<file path="src/rtl/settle_timer.sv">
// Loadable down-counter; expire flags the last cycle of a settle interval
// (count == 1), so a load of N gives N cycles before expiry is acted on.
module settle_timer #(
    parameter int unsigned W = 4
) (
    input  logic         clk,
    input  logic         reset,
    input  logic         load,
    input  logic [W-1:0] value,
    output logic         expire
);

    localparam logic [W-1:0] ONE = W'(1);

    logic [W-1:0] cnt_q, cnt_d;

    always_comb begin
        cnt_d = cnt_q;
        if (load) begin
            cnt_d = value;
        end else if (cnt_q != '0) begin
            cnt_d = cnt_q - ONE;
        end
    end

    always_ff @(posedge clk) begin
        if (reset) begin
            cnt_q <= '0;
        end else begin
            cnt_q <= cnt_d;
        end
    end

    assign expire = (cnt_q == ONE);

endmodule

</file>
<file path="config.mk">
export PLATFORM = asap7
export DESIGN_NAME = settle_timer
export DESIGN_NICKNAME = d
export VERILOG_FILES = /design/src/rtl/settle_timer.sv
export SDC_FILE = /design/constraint.sdc
export NUM_CORES = 1
export LEC_CHECK = 0
export BUFFER_PORTS_ARGS = -buffer_cell BUFx2_ASAP7_75t_R
export CAP_MARGIN = 15
export CORE_AREA = 1 1 5.1 5.3
export CORNER = BC
export CTS_BUF_LIST = BUFx16f_ASAP7_75t_R
export CTS_CLUSTER_DIAMETER = 8
export CTS_CLUSTER_SIZE = 14
export DETAILED_ROUTE_END_ITERATION = 12
export DIE_AREA = 0 0 6.1 6.3
export PLACE_DENSITY = 0.44
export SETUP_SLACK_MARGIN = 20.0
export SYNTH_ARGS = -nofsm -noshare
export SYNTH_HDL_FRONTEND = slang
export SYNTH_SLANG_ARGS = --single-unit
</file>
<file path="constraint.sdc">
# times in ps, capacitances in fF
create_clock -name clk -period 380 [get_ports clk]
set_clock_uncertainty 20 [all_clocks]
set_input_delay 19 -clock clk [delete_from_list [all_inputs] [get_ports clk]]
set_output_delay 19 -clock clk [all_outputs]
set_load 1 [all_outputs]
</file>
# After elaboration in Yosys (flattened, before gate mapping)
# Cells that the tools add are included.
# W data, S select, Z words.
dict set report classes {
  n_addsub 1
  n_mul 0
  n_div 0
  order_cmp 0
  n_eq_ne 1
  n_shift 0
  n_mux 2
  bitwise 0
  reduce_logical 2
}
# op count
set ops {}
lappend ops {{$mux W4} 2}
lappend ops {{$eq A4 B1 Y1 const B} 1}
lappend ops {{$reduce_bool A4 Y1} 1}
lappend ops {{$sub A4 B1 Y4 const B} 1}
lappend ops {{$reduce_bool A2 Y1} 1}
dict set report word_totals {
  ff_bits 4
  latchBits 0
  ramBits 0
  romBits 0
  input_bits 7
  output_inout_bits 1
  elab_cells 7
  mem_count 0
}

# Longest topological paths before layout
# Gate-level depths: netlist (run 1).
dict set report depth {
  word_depth 3
  ltp_mapped 4
  depth_no_buf 3
}

# Least setup slack after synthesis (run 1)
# Ideal clock, no wire load.
dict set report synth_timing {
  path_type {register to register}
  start {register cnt_q[0]}
  end {register cnt_q[3]}
  setup_ps 15.4
  t_arrival_ps 97.3
  required_ps 344.6
  setup_slack_ps 247.3
  stages_incl_launch_ff 4
  n_path_buf 0
  synth_period_minus_slack_ps 132.7
  path_cell_list {DFFHQNx1 AND3x1 OR3x1 AOI21x1}
}
dict set report synth_via {
  elab_chain_cells 3
  elab_cells_between_ends 5
  cone_classes {add/sub: 1; mux: 2; reduce/logical: 2}
}
# item line
set synth_rtl {}
lappend synth_rtl {{start, declared} 15} ;# logic [W-1:0] cnt_q, cnt_d;
lappend synth_rtl {{start signal, assigned} 30} ;# cnt_q <= cnt_d;
lappend synth_rtl {{$sub A4 B1 Y4} 22} ;# cnt_d = cnt_q - ONE;
lappend synth_rtl {{$mux W4} 21} ;# end else if (cnt_q != '0) begin
lappend synth_rtl {{$mux W4} 19} ;# if (load) begin
# Parallel ways exist; a longest one is shown, timed or not. The select of a mux whose other input is x is not followed.
# A chain may end at the register's enable or synchronous reset.

# Final worst setup path (run 1)
dict set report layout_timing {
  start {register cnt_q[1]}
  end {output expire}
}
dict set report layout_via {
  elab_chain_cells 1
}
# item line
set layout_rtl {}
lappend layout_rtl {{$eq A4 B1 Y1} 34} ;# assign expire = (cnt_q == ONE);
lappend layout_rtl {{end, declared} 10} ;# output logic expire
# No other way between the ends.

==> results of run 1 <==
[kinds of logic (layout without fill, tap and decap cells)]
| kind of cell | after synthesis | after routing | synth area share, % |
|---|---|---|---|
| simple gates | 10 | 10 | 26.4 |
| compound gates | 7 | 7 | 27.3 |
| flops | 4 | 4 | 35.2 |
| buf+inv | 3 | 19 | 6.17 |
| xor+xnor | 1 | 1 | 4.85 |
[synthesized netlist by cell type (all sizes together)]
cell,count
NOR2,2
BUF,1
AND2,1
XOR2,1
OA21,2
AND3,2
INV,2
OAI21,1
AO31,1
DFFHQN,4
NAND2,4
OR3,1
AOI21,3
[cell usage in the layout, fill, tap and decap left out]
cell and n:
AND2x2 1, AND3x1 2, AO31x2 1, AOI21x1 3, BUFx16f 3, BUFx2 14
DFFHQNx1 4, INVx1 1, INVx3 1, NAND2x1 4, NOR2x1 2, OA21x2 2
OAI21x1 1, OR3x1 1, XOR2x2 1
[layer usage]
metal	up-vias	GRT usage (%)	wire, um
M7	-	0	0
M6	0	0	0
M5	0	3.37	7
M4	11	2.98	8
M3	11	3.42	22
M2	133	3.89	20
M1	115	-	-
[worst min-delay path: cells and delay by family]
kind	cells	cell delay, ps
buffers and inverters	1	19
AOI/OAI and AO/OA	1	7
and+or+nand+nor	1	11
[path summary, 6_finish.rpt]
check | end | slack (ps)
max reg2reg | cnt_q[3] | 233
min reg2reg | cnt_q[2] | 32
min | cnt_q[2] | 0.2
max | expire | 213
[per-stage QoR]
step | hold WS (ps) | power, uW | area, um^2 | cells | utilization [%]
floorplan | -6.27 | 29.1 | 3.31 | 25 | -
global placement | 7.29 | 31.5 | 4.61 | 61 | 28.1
detailed placement | 7.15 | 31.6 | 4.61 | 61 | 28.1
CTS | 0.289 | 118 | 6.08 | 71 | 37.1
global route | 1.24 | 120 | 6.08 | 71 | 37.1
finish | 0.153 | 117 | 6.08 | 71 | 37.1
[report_power, final]
group / total, uW / switching (uW) / internal (uW) / leakage [uW]
logic: 13.0 / 5.56 / 7.42 / 0.00190
clock network: 84.6 / 13.1 / 71.5 / 0.000978
registers: 19.8 / 1.78 / 18.0 / 0.000645
total: 117 / 20.4 / 96.9 / 0.00352
[cell type report]
class                   count  area (um^2)  share of cell area, %
multi-input cells          18         1.94                   31.9
flip-flops and latches      4         1.17                   19.2
repair buffers             14         1.02                   16.8
clock buffers               3        0.962                   15.8
well taps                  30        0.875                   14.4
inverters                   2        0.117                   1.92
==> reports/metrics.csv, run 1 <==
metric;value;unit
largest net degree at the start of global routing;9;
critical path's slowest cell;DFFHQNx1;
Worst Setup End Kind;output pin;
Via Count;270;
Initial DRC Count;0;
Place WS;241;ps
Mapped Avg Cell Area;0.132;um^2
clock sinks;4;
cts bufs inserted;3;
Detail Placement HPWL;43.4;um
most area-hungry cell type in the Yosys netlist;DFFHQNx1;
worst-path fanout max;4;
Skew-Pair Late Insertion Delay;27;ps
CP Data Required Time;341;ps
CP Launch Point;cnt_q[1];
hold_buf cts;7;
post-DR wirelength/cell;0.831;um
Arr. time, crit path;128;ps
Yosys reg bits;4;
Fmax;5.98;GHz
max FFs per register;4;
Slew Limit Fails;0;
CTS tree;built;
total track usage;2.63;%
synth warn;1;
DRC;0;
global-route wire length before repair;103;um
chip height;6.30;um
vias in the first global route;286;
synthesis-to-layout area growth;83.7;%
sequential share of the synthesized area;35.2;%
Die W;6.10;um
Largest Register;cnt_q;
minimum clock period;167;ps
Worst Hold Class;in2reg;
PD cells;19300;nW/um^2
PnR worst setup slack;213;ps
filler cell count;94;
largest cells by area after synthesis;DFFHQNx1 35%, AOI21x1 11%, NAND2x1 11%, AO31x2 7.0%, OA21x2 6.2%;
RSZ-0062 raised after global routing;no;
initial core utilization;20.2;%
Yosys cell types;14;
PortBufs;7;
post_cts resized;0;
syn_nets;32;
post-synthesis instance area;3.31;um^2
final setup vio count;0;
Pleak;0.00352;uW
gpl congestion;0.457;
worst path cell trace;AND3x1 > AND2x2 > BUFx2;
# diodes;0;
Final #Nets;50;
total setup buffers inserted after CTS;0;
reg2reg path depth;4;
1st-pass router iterations;1;
status;complete, no violations;
Post-Synthesis Cells;25;
Min-Delay Startpoint;load;
Worst-Margin Slew;39.4;ps
Post-DRT Antenna Nets;0;
FF-to-FF Start;cnt_q[0];
WP buf/inv;1;
Max VDD drop;3.82;mV
final hold viol count;0;
H-Tree Depth;1;
Slew Limit Headroom;87.7;%
Die Area;38.4;um^2
IO Pins;8;
CTS root buf;BUFx16f;
Largest regs;cnt_q: 4 flops;
fraction of layout cells with a size suffix above 1;56.1;%
maximum clock path buffer count;2;
Setup CP Type;reg2out;
CP Launch Type;register;
Hold Path Stages;3;
post-synth top area share;35.2;%
final WL;59;um
Sum Neg Setup Slack;0;ps
Site Rows;15;
Levels on crit path;3;
GRT overflow;0;
vias per inst;3.80;
Max-Cap Viols;0;
Final Cycle Share;44.0;%
Largest stage delay, worst path;45;ps
Crit path max-delay family;flip-flops;
Reg clk slew, reported paths;5;ps
total core area;16.4;um^2
Note: power is estimated with default switching activity, not from simulation.
==> run 2, diff against run 1 <==
- ABC_AREA: default -> 1
- PLACE_DENSITY: 0.44 -> 0.47
- clock period: 380 -> 140 ps (I/O delays scaled with it)
==> reports/metrics.csv, run 2 <==
metric;value;unit
syn_nets;34;
Largest stage delay, worst path;44;ps
fraction of layout cells with a size suffix above 1;63.2;%
Yosys cell types;13;
Synth top cells by count;6 x NOR2x1, 4 x DFFHQNx1, 3 x OAI21x1;
count leader, synth;NOR2x1;
# diodes;0;
Mapped Avg Cell Area;0.133;um^2
share of flip-flops with an asynchronous set or reset;0;%
Pleak;0.00468;uW
Sum Neg Setup Slack;0;ps
IO Pins;8;
leading cell type in the layout, fill and taps excluded;BUFx2;
most area-hungry cell type in the Yosys netlist;DFFHQNx1;
final hold viol count;0;
Post-Synthesis Cells;27;
Final Non-Filler Cells;87;
Fmax;7.24;GHz
WHS;0.544;ps
Worst Hold Class;in2reg;
sequential share of the synthesized area;32.5;%
Largest regs;cnt_q: 4 flops;
synth warn;1;
final WL;64;um
clock sinks;4;
Min-Delay Startpoint;load;
commonest cells after routing, fill and taps aside;21 x BUFx2, 6 x NOR2x1, 4 x BUFx3;
maximum clock path buffer count;2;
vias in the first global route;376;
DP Cell Count;64;
gpl congestion;0.457;
post-synth top area share;32.5;%
Max-Cap Viols;0;
worst path cell trace;NAND3x1 > NOR2x1 > BUFx3;
Largest Register;cnt_q;
critical path's slowest cell;DFFHQNx2;
Final Cycle Share;98.6;%
initial core utilization;21.9;%
Final #Nets;65;
post-synthesis instance area;3.59;um^2
PortBufs;7;
FF-to-FF Start;cnt_q[1];
Max VDD drop;9.44;mV
total track usage;2.83;%
Slew Limit Headroom;90.0;%
Detail Placement HPWL;46.2;um
worst-path fanout max;2;
Worst-Margin Slew;31.9;ps
total core area;16.4;um^2
Arr. time, crit path;111;ps
Skew-Pair Late Insertion Delay;26;ps
H-Tree Depth;1;
Site Rows;15;
largest net degree at the start of global routing;6;
PD cells;45800;nW/um^2
vias per inst;3.70;
Compound-Gate Fraction of Synth Area;18.7;%
Die W;6.10;um
Die Area;38.4;um^2
Initial DRC Count;4;
prevailing post-synth register cell;DFFHQNx1;
status;complete, no violations;
simple-gate share of the synthesized area;39.0;%
max FFs per register;4;
Util after Layout;45.9;%
final setup vio count;0;
1st-pass router iterations;2;
worst r2r dst;cnt_q[2];
RSZ-0062 raised after global routing;yes;
cts bufs inserted;3;
CTS tree;built;
CTS root buf;BUFx16f;
xor/xnor cell area share of the yosys netlist;4.47;%
largest cells by area after synthesis;DFFHQNx1 33%, NOR2x1 15%, OAI21x1 9.8%, NAND2x2 8.1%, AOI21x1 6.5%;
chip height;6.30;um
DRC;0;
Hold Crit Endpoint;cnt_q[3];
Worst Setup End Kind;output pin;
synthesis-to-layout area growth;110;%
Adder-Cell Fraction of Synth Area;0;%
CP Data Required Time;113;ps
CP Launch Type;register;
reg2reg path depth;5;
reg-to-reg slack, setup;3;ps
Via Count;322;
filler cell count;87;
minimum clock period;138;ps
Post-DRT Antenna Nets;0;
Reg clk slew, reported paths;5;ps
largest family of logic cells by synthesized area;simple AND/OR/NAND/NOR gates;
post-DR wirelength/cell;0.736;um
Crit path max-delay family;flip-flops;
Setup CP Type;reg2out;
GRT overflow;0;
Slew Limit Fails;0;
Hold Path Stages;5;
WP buf/inv;1;
Yosys reg bits;4;
global-route wire length before repair;129;um
run 2: cell type report:
| type | instances | area [um^2] | area share (%) |
|---|---|---|---|
| repair buffers | 26 | 2.03 | 26.9 |
| well taps | 30 | 0.875 | 11.6 |
| flip-flops and latches | 4 | 1.20 | 15.9 |
| multi-input cells | 20 | 2.23 | 29.7 |
| clock inverters | 1 | 0.0437 | 0.581 |
| clock buffers | 3 | 0.962 | 12.8 |
| inverters | 3 | 0.190 | 2.52 |
run 2: logic make-up (layout without fill, tap and decap cells):
| family | after synthesis | after routing |
|---|---|---|
| simple gates | 13 | 13 |
| compound gates | 6 | 6 |
| flops | 4 | 4 |
| buf+inv | 3 | 33 |
| xor+xnor | 1 | 1 |
run 2: how the worst max path moves through the flow:
| stage | depth (start not counted) | to | from | slack, ps |
|---|---|---|---|---|
| after global routing | 3 | expire | cnt_q[1] | -2 |
| after CTS | 3 | expire | cnt_q[3] | 2 |
| after detailed placement | 4 | cnt_q[2] | cnt_q[0] | 4 |
| after floorplan | 4 | cnt_q[2] | cnt_q[0] | 7 |
| after global placement | 3 | cnt_q[0] | cnt_q[1] | 4 |
| final | 3 | expire | cnt_q[1] | 2 |
run 2: report_power, final:
| group | internal, uW | switching (uW) |
|---|---|---|
| Sequential | 50.0 | 5.32 |
| Clock | 196 | 38.7 |
| Combinational | 31.3 | 23.5 |
run 2: timing repair:
| action | in CTS | in global routing |
|---|---|---|
| setup buffers | 3 | 1 |
| pin swaps | 2 | 1 |
| hold endpoints to repair | 4 | 0 |
| hold buffers | 15 | 0 |
| resized for setup | 2 | 0 |
| setup endpoints to repair | 4 | 5 |
run 2: routing by layer:
| metal | part of all wire, % | up-vias | wire, um | GRT usage, % |
|---|---|---|---|---|
| M1 | - | 145 | - | - |
| M2 | 41 | 157 | 26 | 4.81 |
| M3 | 42 | 12 | 27 | 4.56 |
| M4 | 4.7 | 8 | 3 | 1.83 |
| M5 | 13 | 0 | 8 | 3.05 |
| M6 | 0 | 0 | 0 | 0 |
| M7 | 0 | - | 0 | 0 |
run 2: tightest hold or removal path, cell delays in order:
cell	delay, ps
BUFx2	10
BUFx2	18
NOR2x1	9
OAI21x1	6
AOI21x1	6
run 2: per-stage QoR:
stage / total power [uW] / instance area [um^2] / setup slack, ps
after CTS: 346 / 7.44 / 2.44
after floorplan: 82.9 / 3.60 / 6.69
after global placement: 91.5 / 4.99 / 4.05
after global routing: 353 / 7.52 / -1.99
after detailed placement: 91.2 / 4.99 / 4.24
final: 345 / 7.52 / 1.92
